### src/rtl/mips_pkg.sv
// Shared definitions for the execute-stage multiply sequencer.
//   WIDTH      : datapath width of the MIPS core
//   state_t    : sequencer states
//   BOOTH_ADD  : {Q[0],Q_1} pair that adds the multiplicand
//   BOOTH_SUB  : {Q[0],Q_1} pair that subtracts the multiplicand
package mips_pkg;

   localparam int WIDTH = 32;

   typedef enum logic [1:0] {
      IDLE = 2'b00,
      RUN  = 2'b01,
      DONE = 2'b10
   } state_t;

   localparam logic [1:0] BOOTH_ADD = 2'b01;
   localparam logic [1:0] BOOTH_SUB = 2'b10;

endpackage

### src/rtl/booth_step.sv
// One radix-2 Booth iteration (combinational).
// Ports:
//   a, q, q_1   : current accumulator (WIDTH+1), multiplier shift reg, guard bit
//   m           : sign-extended multiplicand (WIDTH+1)
//   a_next, q_next, q_1_next : values after add/sub and arithmetic right shift
module booth_step
   import mips_pkg::*;
#(
   parameter int WIDTH = mips_pkg::WIDTH
) (
   input  logic [WIDTH:0]   a,
   input  logic [WIDTH-1:0] q,
   input  logic             q_1,
   input  logic [WIDTH:0]   m,
   output logic [WIDTH:0]   a_next,
   output logic [WIDTH-1:0] q_next,
   output logic             q_1_next
);

   logic [WIDTH:0] sum;

   always_comb begin
      case ({q[0], q_1})
         BOOTH_ADD: sum = a + m;
         BOOTH_SUB: sum = a - m;
         default:   sum = a;
      endcase
      // Arithmetic shift of {A,Q,Q_1}: A's sign bit is replicated, A's LSB
      // moves into Q's MSB and Q's LSB becomes the new guard bit.
      a_next   = {sum[WIDTH], sum[WIDTH:1]};
      q_next   = {sum[0], q[WIDTH-1:1]};
      q_1_next = q[0];
   end

endmodule

### src/rtl/booth_mult_seq.sv
// Multi-cycle signed Booth multiply sequencer with HI/LO result registers.
//
// state | meaning
// ------+-----------------------------------------------------------------
// IDLE  | waiting for MULT; MTHI/MTLO may write hi/lo
// RUN   | one Booth step per clock, pipeline stalled
// DONE  | product committed to hi/lo, done pulse; start here reloads
//
// Ports:
//   clk, rst_n          : clock (rising edge), async active-low reset
//   start, multiplicand, multiplier : MULT issue with rs/rt operands
//   flush               : aborts an in-flight multiply, blocks a load
//   hi_we, lo_we, wdata : MTHI/MTLO writes (honoured in IDLE only)
//   stall, busy, done   : pipeline hold, sequencer active, commit pulse
//   hi, lo              : HI/LO registers
module booth_mult_seq
   import mips_pkg::*;
#(
   parameter int WIDTH = mips_pkg::WIDTH,
   parameter int CNT_W = 6
) (
   input  logic             clk,
   input  logic             rst_n,
   input  logic             start,
   input  logic [WIDTH-1:0] multiplicand,
   input  logic [WIDTH-1:0] multiplier,
   input  logic             flush,
   input  logic             hi_we,
   input  logic             lo_we,
   input  logic [WIDTH-1:0] wdata,
   output logic             stall,
   output logic             busy,
   output logic             done,
   output logic [WIDTH-1:0] hi,
   output logic [WIDTH-1:0] lo
);

   localparam logic [CNT_W-1:0] LAST_CNT = CNT_W'(WIDTH - 1);

   state_t           state, state_next;
   logic [WIDTH:0]   a, m, a_step;
   logic [WIDTH-1:0] q, q_step;
   logic             q_1, q_1_step;
   logic [CNT_W-1:0] cnt;
   logic             load;
   logic             last_step;

   booth_step #(.WIDTH(WIDTH)) u_step (
      .a        (a),
      .q        (q),
      .q_1      (q_1),
      .m        (m),
      .a_next   (a_step),
      .q_next   (q_step),
      .q_1_next (q_1_step)
   );

   always_ff @(posedge clk or negedge rst_n) begin
      if (!rst_n) state <= IDLE;
      else        state <= state_next;
   end

   always_comb begin
      state_next = state;
      load       = 1'b0;
      case (state)
         IDLE: begin
            if (start && !flush) begin
               load       = 1'b1;
               state_next = RUN;
            end
         end
         RUN: begin
            if (flush)                 state_next = IDLE;
            else if (cnt == LAST_CNT)  state_next = DONE;
         end
         DONE: begin
            if (start && !flush) begin
               load       = 1'b1;
               state_next = RUN;
            end else begin
               state_next = IDLE;
            end
         end
         default: state_next = IDLE;
      endcase
   end

   assign last_step = (state == RUN) && !flush && (cnt == LAST_CNT);

   always_ff @(posedge clk or negedge rst_n) begin
      if (!rst_n) begin
         a   <= '0;
         q   <= '0;
         q_1 <= 1'b0;
         m   <= '0;
         cnt <= '0;
      end else if (load) begin
         a   <= '0;
         q   <= multiplier;
         q_1 <= 1'b0;
         m   <= {multiplicand[WIDTH-1], multiplicand};
         cnt <= '0;
      end else if (state == RUN && !flush) begin
         a   <= a_step;
         q   <= q_step;
         q_1 <= q_1_step;
         cnt <= cnt + CNT_W'(1);
      end
   end

   // The product is taken from the final step's outputs so hi/lo change on
   // the same edge that enters DONE.
   always_ff @(posedge clk or negedge rst_n) begin
      if (!rst_n) begin
         hi <= '0;
         lo <= '0;
      end else if (last_step) begin
         hi <= a_step[WIDTH-1:0];
         lo <= q_step;
      end else if (state == IDLE) begin
         if (hi_we) hi <= wdata;
         if (lo_we) lo <= wdata;
      end
   end

   assign stall = (state == RUN);
   assign busy  = (state != IDLE);
   assign done  = (state == DONE);

endmodule

### config.mk
export PLATFORM = asap7
export DESIGN_NAME = booth_mult_seq
export DESIGN_NICKNAME = d
export VERILOG_FILES = /design/src/rtl/mips_pkg.sv /design/src/rtl/booth_step.sv /design/src/rtl/booth_mult_seq.sv
export SDC_FILE = /design/constraint.sdc
export NUM_CORES = 1
export LEC_CHECK = 0
export BUFFER_PORTS_ARGS = -buffer_cell BUFx4_ASAP7_75t_R
export CAP_MARGIN = 20
export CORE_MARGIN = 1
export CORE_UTILIZATION = 30
export CORNER = TC
export CTS_CLUSTER_SIZE = 8
export DETAILED_ROUTE_END_ITERATION = 8
export GPL_TIMING_DRIVEN = 0
export PLACE_DENSITY_LB_ADDON = 0.12
export SETUP_SLACK_MARGIN = 10.0
export SLEW_MARGIN = 40
export SYNTH_ARGS = -nofsm -noshare
export SYNTH_HDL_FRONTEND = slang
export SYNTH_SLANG_ARGS = --single-unit
### constraint.sdc
# times in ps, capacitances in fF
create_clock -name clk -period 660 [get_ports clk]
set_clock_uncertainty 15 [all_clocks]
set_input_delay 33 -clock clk [delete_from_list [all_inputs] [get_ports clk]]
set_output_delay 33 -clock clk [all_outputs]
set_load 0.5 [all_outputs]
==> results.toml, run 1 <==
[run_status]
status = "finished clean"

[logic_synthesis]
synth_top_area_share_pct = 34.2
syn_area_per_cell_um2 = 0.134
ys.flop_type = "DFFASRHQNx1"
post_synth_main_area_contributors = "DFFASRHQNx1, OA211x2, NAND2x1"
synthCells = 1399
synth_area_um2 = 187
synthArstFlopShare_pct = 100
ys_ff_latch = 169
yosys_warnings = 1
synth.distinct_cells = 46
synth_top_cell_by_area = "DFFASRHQNx1"
seq_area_frac_synth_pct = 34.2

[grt]
grt_max_degree = 74
grt_usage_pct = 9.41
grt_pass1_wl_um = 8480
overflow = 0
grt_pass1_vias = 14300

[pwr]
comb_power_share_pct = 61.0
p_per_area_nw_per_um2 = 8210
intPower_w = 0.00117
clockPowerShare_pct = 17.0
total_leakage_power_nw = 181
peakVddDrop_mv = 2.71
p_switching_w = 0.000816
seqPwrFrac_pct = 22.1
swShare_pct = 41.0

[min_path]
hold_class = "in -> async"

[timing]
tns_ps = 0
setup_violations = 0
slew_violations = 0
hold_viol = 0
fin_crit_ps = 594
fmax_ghz = 1.68
worstMarginPinSlew_ps = 135
finalWorstSetupSlack_ps = 65.9
rsz0062_at_grt = "no"
finalCritPeriodShare_pct = 90.0
slew_headroom_pct = 57.9

[detailed_routing]
wl_per_cell_um = 2.61
firstDrtPassIters = 4
drt_iter0_markers = 316
postRouteAntennaNets = 0
avgViaCountPerCell = 7.27
drc = 0
wl_um = 5700
vias = 15900

[floorplan]
die_w_um = 27.0
core_area_um2 = 620
die-area_um2 = 728
rows = 92
die_h_um = 27.0
io-pin-count = 169
start_util_pct = 30.2

[cells_and_area]
insertedDiodeCount = 0
multi_input_area_um2 = 109
mostFrequentLayoutCell = "BUFx2"
final_cell_mix = "BUFx2, DFFASRHQNx1, TIEHIx1"
drive_above_1_share_pct = 47.0
final_nets = 2090
fillers = 3224
seq_area_um2 = 64.1
area_growth_pct = 29.4

[place]
gp_congestion = 0.578
io_buffers = 168
dpl.hpwl_um = 4470
pre_cts_ws_ps = 76.2

[setup_path]
reg2reg_depth = 16
worstSetupEndpointType = "flip-flop"
crit_type = "reg -> reg"
crit_start = "q[0]$_DFFE_PN0P_"
reg2reg_slack_ps = 66
crit_fanout = 10
cp-start-kind = "flip-flop"
cp.required_ps = 718
rr_startpoint = "q[0]$_DFFE_PN0P_"
critPathArrivalTime_ps = 652
r2r_end = "a[21]$_DFFE_PN0P_"

[clocking]
cts_root_buf = "BUFx8"
htreeDepth = 4
clk_latency_ps = 88
cts_sinks = 169
clockBufferDepth = 2
cts_inserted_buffers = 17
clk_pin_slew_ps = 14
cts_tree = "done"
cts_resized = 0

[flow_run]
maxCapViolations = 0
==> worst max-delay path by stage <==
stage | end | cells past startpoint | slack, ps
floorplan | hi[22]$_DFFE_PN0P_ | 13 | 126
global placement | a[21]$_DFFE_PN0P_ | 16 | 73
detailed placement | a[21]$_DFFE_PN0P_ | 16 | 76
CTS | a[21]$_DFFE_PN0P_ | 16 | 69
global route | a[21]$_DFFE_PN0P_ | 16 | 47
finish | a[21]$_DFFE_PN0P_ | 16 | 66
==> power by group through the flow <==
stage | clock network [W] | registers [W] | logic, W
3_3_place_gp | 0 | 0.000444 | 0.00117
6_report | 0.000337 | 0.000439 | 0.00121
3_5_place_dp | 0 | 0.000443 | 0.00118
4_1_cts | 0.000343 | 0.000439 | 0.00121
2_1_floorplan | 0 | 0.000426 | 0.000985
5_1_grt | 0.000352 | 0.000446 | 0.00127
==> stage by stage <==
step / cells / util [%] / cell area (um2) / power [W] / hold slack (ps)
5_1_grt: 2182 / 39.1 / 242 / 0.00207 / 1.69
2_1_floorplan: 1567 / - / 195 / 0.00141 / -3.16
3_3_place_gp: 1919 / 35.0 / 217 / 0.00161 / 41.9
6_report: 2182 / 39.1 / 242 / 0.00199 / 4.24
3_5_place_dp: 1921 / 35.2 / 218 / 0.00162 / 23.2
4_1_cts: 2177 / 39.0 / 242 / 0.00200 / 0.111
==> routing by layer <==
layer | up-vias | wire (um) | share of wire (%) | GRT usage [%]
M1 | 5883 | - | - | -
M2 | 9159 | 2600 | 46 | 24.2
M3 | 722 | 2660 | 47 | 17.9
M4 | 90 | 357 | 6.3 | 2.37
M5 | 0 | 86 | 1.5 | 1.56
M6 | 0 | 0 | 0 | 0
M7 | - | 0 | 0 | 0
==> cell usage after synthesis (all sizes together) (4+ instances only) <==
cell type    n
XOR2        27
AO21       117
OA211      101
NOR2        35
AND2        75
AO221       10
AO22         4
AND4        20
BUF        102
XNOR2       69
MAJ         25
AO31         4
AO211        4
AOI21       64
OAI21       20
OR3         40
AO32        34
AND5        11
AND3        32
OR4         19
NAND2      129
OA21        54
DFFASRHQN  169
OR2         35
INV        144
OAI22       26
NAND3        8
==> cells by family after synthesis <==
| kind of cell | Yosys count | synth area share, % |
|---|---|---|
| AOI/OAI and AO/OA | 453 | 27.7 |
| and+or+nand+nor | 408 | 20.4 |
| buffers and inverters | 246 | 7.60 |
| DFF | 169 | 34.2 |
| xor gates and xnor gates | 96 | 8.24 |
| adders and majority gates | 26 | 1.86 |
| other | 1 | 0.0233 |
==> cell type report <==
cell class / instances / share of cell area [%]
Timing Repair Buffer: 401 / 14.6
Inverter: 144 / 2.61
Tie cell: 169 / 3.05
Buffer: 102 / 3.26
Tap cell: 184 / 2.21
Clock inverter: 8 / 0.397
Sequential cell: 169 / 26.4
Multi-Input combinational cell: 983 / 45.0
Clock buffer: 22 / 2.49
==> worst max-delay path: stages, from the launching register on <==
cell and delay (ps):
DFFASRHQNx1 55, BUFx3 33, INVx3 18, BUFx3 32
BUFx2 42, BUFx2 45, AO22x1 43, NOR3x1 17
AOI22x1 24, NOR3x1 21, AO21x1 34, AOI211x1 36
AO211x2 43, AND3x1 25, OA21x2 22, XNOR2x2 37
AO32x1 32
==> timing repair <==
action,4_1_cts,5_1_grt
hold buffers,226,3
setup endpoints to repair,0,0
setup buffers,0,0
hold endpoints to repair,223,23
==> flip-flops by register name, indices dropped and copies added, names as in the netlist <==
signal / flops
state: 2
q: 32
lo: 32
q_1: 1
a: 32
cnt: 6
hi: 32
m: 32
Note: power is estimated with default switching activity, not from simulation.
==> run 2, diff against run 1 <==
--- a/config.mk
+++ b/config.mk
@@ -7,6 +7,8 @@
 export LEC_CHECK = 0
 export BUFFER_PORTS_ARGS = -buffer_cell BUFx4_ASAP7_75t_R
 export CAP_MARGIN = 20
+export CELL_PAD_IN_SITES_DETAIL_PLACEMENT = 1
+export CELL_PAD_IN_SITES_GLOBAL_PLACEMENT = 2
 export CORE_MARGIN = 1
 export CORE_UTILIZATION = 30
 export CORNER = TC
==> constraint.sdc (replaced) <==
# times in ps, capacitances in fF
create_clock -name clk -period 660 [get_ports clk]
set_clock_uncertainty 15 [all_clocks]
set_input_delay 66 -clock clk [delete_from_list [all_inputs] [get_ports clk]]
set_output_delay 66 -clock clk [all_outputs]
set_load 5 [all_outputs]
==> run 2 against run 1 <==
  * First-iteration DRC count rose by 11%
  * Total power up 0.52%
  * Global-route usage rose by 0.083 points
  * Utilization down 2.1 points
  * Fmax rose by 0.16%
  * Combinational power is essentially flat
  * Non-clock buffer count shrank 194
  * Clock power rose by 4%
  * Critical path type unchanged
  * Largest cell class unchanged
==> results.toml, run 2 (same netlist as run 1, synthesis figures left out) <==
[pwr]
total_leakage_power_nw = 168
peakVddDrop_mv = 3.23
intPower_w = 0.00114
p_per_area_nw_per_um2 = 8730
clockPowerShare_pct = 17.5
comb_power_share_pct = 60.7
swShare_pct = 42.8
seqPwrFrac_pct = 21.9
p_switching_w = 0.000856

[timing]
tns_ps = 0
rsz0062_at_grt = "no"
slew_violations = 0
slew_headroom_pct = 49.4
setup_violations = 0
finalCritPeriodShare_pct = 89.9
worstMarginPinSlew_ps = 162
fmax_ghz = 1.69
fin_crit_ps = 593
worst_hold_slack_ps = 7.83
hold_viol = 0

[floorplan]
rows = 92
start_util_pct = 30.2
die_h_um = 27.0
core_area_um2 = 620
die-area_um2 = 728
die_w_um = 27.0
io-pin-count = 169

[detailed_routing]
firstDrtPassIters = 4
postRouteAntennaNets = 0
drt_iter0_markers = 352
wl_per_cell_um = 2.91
drc = 0
vias = 15000
wl_um = 5790
avgViaCountPerCell = 7.52

[min_path]
hold_class = "in -> reg"
hold_depth = 3

[setup_path]
crit_fanout = 10
rr_startpoint = "m[1]$_DFFE_PN0P_"
cp.required_ps = 718
cp_cell_sequence = "AND4x2 > BUFx6f > AO21x1 > XNOR2x2 > OA21x2 > OA211x2 > OR4x1 > OA211x2 > OA211x2 > OA21x2 > XNOR2x1 > OR4x1 > OA211x2"
crit_type = "reg -> reg"
crit_start = "m[1]$_DFFE_PN0P_"
crit_slowest_cell = "DFFASRHQNx1"
critPathMaxStageDelay_ps = 83
critical_path_buf_inv_count = 1
cpMostUsedCell = "OA211x2"
critPathTopFamily = "compound AO/OA/AOI/OAI gates"
reg2reg_depth = 13
path_depth = 13
reg2reg_slack_ps = 67
cp-start-kind = "flip-flop"
critPathCapture = "hi[22]$_DFFE_PN0P_"
worstSetupEndpointType = "flip-flop"
r2r_end = "hi[22]$_DFFE_PN0P_"
critPathArrivalTime_ps = 651

[clocking]
clk_latency_ps = 86
cts_inserted_buffers = 17
post_cts.repair.setup_buffers = 0
htreeDepth = 4
cts_root_buf = "BUFx8"
cts_sinks = 169
clockBufferDepth = 2
cts_tree = "done"
clk_pin_slew_ps = 18

[cells_and_area]
final_cell_mix = "DFFASRHQNx1, TIEHIx1, BUFx4"
post-route-util_pct = 37.0
area_growth_pct = 22.3
stdcell_count = 1990
insertedDiodeCount = 0
drive_above_1_share_pct = 41.4
final_nets = 1896

[place]
dp_cells = 1921
io_buffers = 168
dpl.hpwl_um = 4590
gp_congestion = 0.580

[grt]
grt_max_degree = 71
grt_usage_pct = 9.49
grt_pass1_wl_um = 8460
grt_pass1_vias = 13700
overflow = 0

[run_status]
status = "finished clean"

[flow_run]
maxCapViolations = 0
==> run 2: cell count changes in the layout (fill, tap and decap cells not counted) <==
cell	delta
BUFx2	-194
INVx5	+1
CKINVDCx8	+1
INVx3	-1
BUFx10	-2
BUFx8	+1
CKINVDCx6p67	+3
INVx4	-1
BUFx12	-2
INVx8	+2
==> run 2: final cells by class <==
type | count | area, um2
repair buffers | 207 | 20.9
clock buffers | 19 | 5.55
fillers | 3665 | 391
clock inverters | 13 | 2.57
well taps | 184 | 5.37
multi-input cells | 983 | 109
inverters | 144 | 6.33
tie cells | 169 | 7.39
plain buffers | 102 | 7.90
flip-flops and latches | 169 | 64.1
==> run 2: timing repair <==
action	4_1_cts	5_1_grt
setup endpoints to repair	0	0
hold endpoints to repair	89	5
hold buffers	36	1
==> run 2: power groups by stage <==
stage | clock (W) | sequential (W) | combinational [W]
6_report | 0.000349 | 0.000438 | 0.00121
5_1_grt | 0.000366 | 0.000445 | 0.00127
4_1_cts | 0.000355 | 0.000438 | 0.00122
3_5_place_dp | 0 | 0.000443 | 0.00121
3_3_place_gp | 0 | 0.000443 | 0.00121
2_1_floorplan | 0 | 0.000426 | 0.00102
==> run 2: worst register-to-register path: cells and delay by family, from the launching register on <==
kind                   cells  stage delay, ps
buffers and inverters      1              31
AND/OR/NAND/NOR            3             148
flip-flops                 1              83
AO/OA/AOI/OAI              7             235
XOR/XNOR                   2              69
==> run 2: how the worst min path moves through the flow <==
stage / slack, ps / from / to
after floorplan: 30 / rst_n / a[0]$_DFFE_PN0P_
after global placement: 42 / q[3]$_DFFE_PN0P_ / lo[2]$_DFFE_PN0P_
after detailed placement: 42 / q[9]$_DFFE_PN0P_ / lo[8]$_DFFE_PN0P_
after CTS: 0.1 / rst_n / hi[27]$_DFFE_PN0P_
after global routing: 4 / multiplicand[5] / m[5]$_DFFE_PN0P_
final: 8 / multiplier[6] / q[6]$_DFFE_PN0P_
==> run 2: through the flow <==
| stage | setup slack, ps | cell area [um2] | total power (W) |
|---|---|---|---|
| finish | 66.8 | 229 | 0.00200 |
| global route | 54.4 | 229 | 0.00208 |
| CTS | 65.7 | 229 | 0.00201 |
| detailed placement | 75.8 | 218 | 0.00166 |
| global placement | 76.9 | 217 | 0.00165 |
| floorplan | 126 | 195 | 0.00145 |
==> run 2: per-layer routing <==
| metal | GRT usage, % | wire length [um] | vias up |
|---|---|---|---|
| M6 | 0 | 0 | 0 |
| M4 | 1.96 | 293 | 108 |
| M3 | 18.5 | 2750 | 612 |
| M1 | - | - | 5498 |
| M7 | 0 | 0 | - |
| M5 | 2.05 | 144 | 0 |
| M2 | 23.8 | 2610 | 8740 |
==> run 3, diff against run 2 <==
--- a/config.mk
+++ b/config.mk
@@ -9,6 +9,7 @@
 export CAP_MARGIN = 20
 export CELL_PAD_IN_SITES_DETAIL_PLACEMENT = 1
 export CELL_PAD_IN_SITES_GLOBAL_PLACEMENT = 2
+export CORE_ASPECT_RATIO = 0.7
 export CORE_MARGIN = 1
 export CORE_UTILIZATION = 30
 export CORNER = TC
==> run 3 against run 2 <==
  * Die area is 0.22% higher
  * Via count is 3.9% higher
  * Critical path depth is 3 higher
  * Clock-buffer cell count is 4 higher
  * Wire length is 4.1% higher
  * Total power is 0.96% higher
  * Flip-flop and latch count stayed put
  * Design area is 0.11% higher
  * Register-to-register slack worse by 12 ps
  * Non-clock buffer count is 3 higher
  * Cell count is 0.60% higher
  * Sequential power hardly changed
  * Critical path type unchanged
  * Critical endpoint is now a[27]$_DFFE_PN0P_
  * Largest cell class unchanged
  * Highest routed layer unchanged
==> results.toml, run 3 (same netlist as run 1, synthesis figures left out) <==
[grt]
grt_usage_pct = 9.84
overflow = 0
grt_max_degree = 63
grt_pass1_wl_um = 8690
grt_pass1_vias = 14400

[clocking]
cts_resized = 0
cts_sinks = 169
cts_tree = "done"
cts_root_buf = "BUFx8"
htreeDepth = 4
clk_pin_slew_ps = 15
hold_buffers = 38
post_cts.repair.setup_buffers = 0
cts_inserted_buffers = 17
clk_latency_ps = 84
clockBufferDepth = 2

[timing]
worstMarginPinSlew_ps = 155
rsz0062_at_grt = "no"
fmax_ghz = 1.65
slew_violations = 0
finalCritPeriodShare_pct = 91.7
tns_ps = 0
fin_crit_ps = 605
slew_headroom_pct = 51.5
setup_violations = 0
hold_viol = 0

[setup_path]
reg2reg_slack_ps = 55
rr_startpoint = "q[0]$_DFFE_PN0P_"
crit_fanout = 10
crit_type = "reg -> reg"
crit_slowest_cell = "DFFASRHQNx1"
critPathArrivalTime_ps = 648
cpMostUsedCell = "AO21x1"
critPathMaxStageDelay_ps = 55
cp-start-kind = "flip-flop"
r2r_end = "a[27]$_DFFE_PN0P_"
reg2reg_depth = 16
cp_cell_sequence = "BUFx3 > INVx3 > BUFx3 > BUFx2 > BUFx2 > AO22x1 > NOR3x1 > AOI22x1 > NOR3x1 > AO21x1 > AOI211x1 > AO21x1 > OA211x2 > XNOR2x2 > AO21x1 > OAI22x1"
worstSetupEndpointType = "flip-flop"
critPathTopFamily = "compound AO/OA/AOI/OAI gates"
cp.required_ps = 703
critical_path_buf_inv_count = 5

[cells_and_area]
final_nets = 1899
final_cell_mix = "DFFASRHQNx1, TIEHIx1, BUFx4"
multi_input_area_um2 = 109
drive_above_1_share_pct = 41.5
area_growth_pct = 22.4
insertedDiodeCount = 0
post-route-util_pct = 37.0
finish.instance_area_um2 = 229
seq_area_um2 = 64.1
fillers = 3718

[floorplan]
die-area_um2 = 730
start_util_pct = 30.2
core_area_um2 = 620
die_h_um = 22.9
die_w_um = 31.9
rows = 77
io-pin-count = 169

[detailed_routing]
wl_um = 6030
m2_length_um = 2760
wl_m3_um = 2730
drc = 0
top_layer_used = "M5"
avgViaCountPerCell = 7.77
vias = 15500
wl_m4_um = 365
drt_iter0_markers = 435
postRouteAntennaNets = 0
wl_per_cell_um = 3.01
firstDrtPassIters = 5

[flow_run]
maxCapViolations = 0

[place]
io_buffers = 168
dpl-instance-area_um2 = 218
dpl.hpwl_um = 4710
gp_congestion = 0.578

[pwr]
peakVddDrop_mv = 3.19
total_leakage_power_nw = 169
p_per_area_nw_per_um2 = 8810

[min_path]
hold_class = "in -> async"

[run_status]
status = "finished clean"
run 3: cell types whose count changed in the layout (fill, tap and decap cells not counted), moves of 2 or more:
| cell | change |
|---|---|
| BUFx10 | +3 |
| BUFx16f | +2 |
| CKINVDCx6p67 | -3 |
| INVx4 | +2 |
| INVx5 | -2 |
run 3: how the worst max path moves through the flow:
stage	start	endpoint	slack [ps]	cells after the start
6_report	q[0]$_DFFE_PN0P_	a[27]$_DFFE_PN0P_	55	16
5_1_grt	q[0]$_DFFE_PN0P_	a[27]$_DFFE_PN0P_	34	16
4_1_cts	q[0]$_DFFE_PN0P_	a[27]$_DFFE_PN0P_	62	16
3_5_place_dp	q[0]$_DFFE_PN0P_	hi[27]$_DFFE_PN0P_	65	16
3_3_place_gp	q[0]$_DFFE_PN0P_	hi[27]$_DFFE_PN0P_	66	16
2_1_floorplan	m[1]$_DFFE_PN0P_	hi[22]$_DFFE_PN0P_	126	13
run 3: layout make-up:
cell class / instances / share of cell area (%)
multi-input cells: 983 / 47.5
tie cells: 169 / 3.22
clock inverters: 9 / 0.496
flip-flops and latches: 169 / 27.9
inverters: 144 / 2.76
well taps: 193 / 2.45
plain buffers: 102 / 3.45
clock buffers: 23 / 2.77
repair buffers: 210 / 9.40
run 3: tightest hold or removal path, cell delays in order:
cell and delay [ps]:
BUFx2 13, BUFx2 15, BUFx2 17, BUFx10 22
run 3: routing by layer:
layer,vias to the layer above,global-route usage [%]
M7,-,0
M6,0,0
M5,0,2.03
M4,177,2.67
M3,704,18.1
M2,9165,25.5
M1,5502,-
run 3: per-stage QoR:
stage | std cells | hold slack [ps] | power (W) | worst slack (ps)
finish | 2002 | 12.1 | 0.00202 | 55.1
floorplan | 1567 | 29.8 | 0.00145 | 126
detailed placement | 1930 | 42.2 | 0.00166 | 64.8
global placement | 1928 | 41.7 | 0.00165 | 66.1
global route | 2002 | 6.05 | 0.00209 | 34.4
CTS | 2000 | 5.97 | 0.00203 | 61.9
run 3: power by group:
part / total [W] / switching, W / internal [W] / leakage (nW)
clock network: 0.000358 / 0.000148 / 0.000210 / 11.1
registers: 0.000436 / 0.0000807 / 0.000355 / 28.2
logic: 0.00123 / 0.000627 / 0.000598 / 130
total: 0.00202 / 0.000856 / 0.00116 / 169
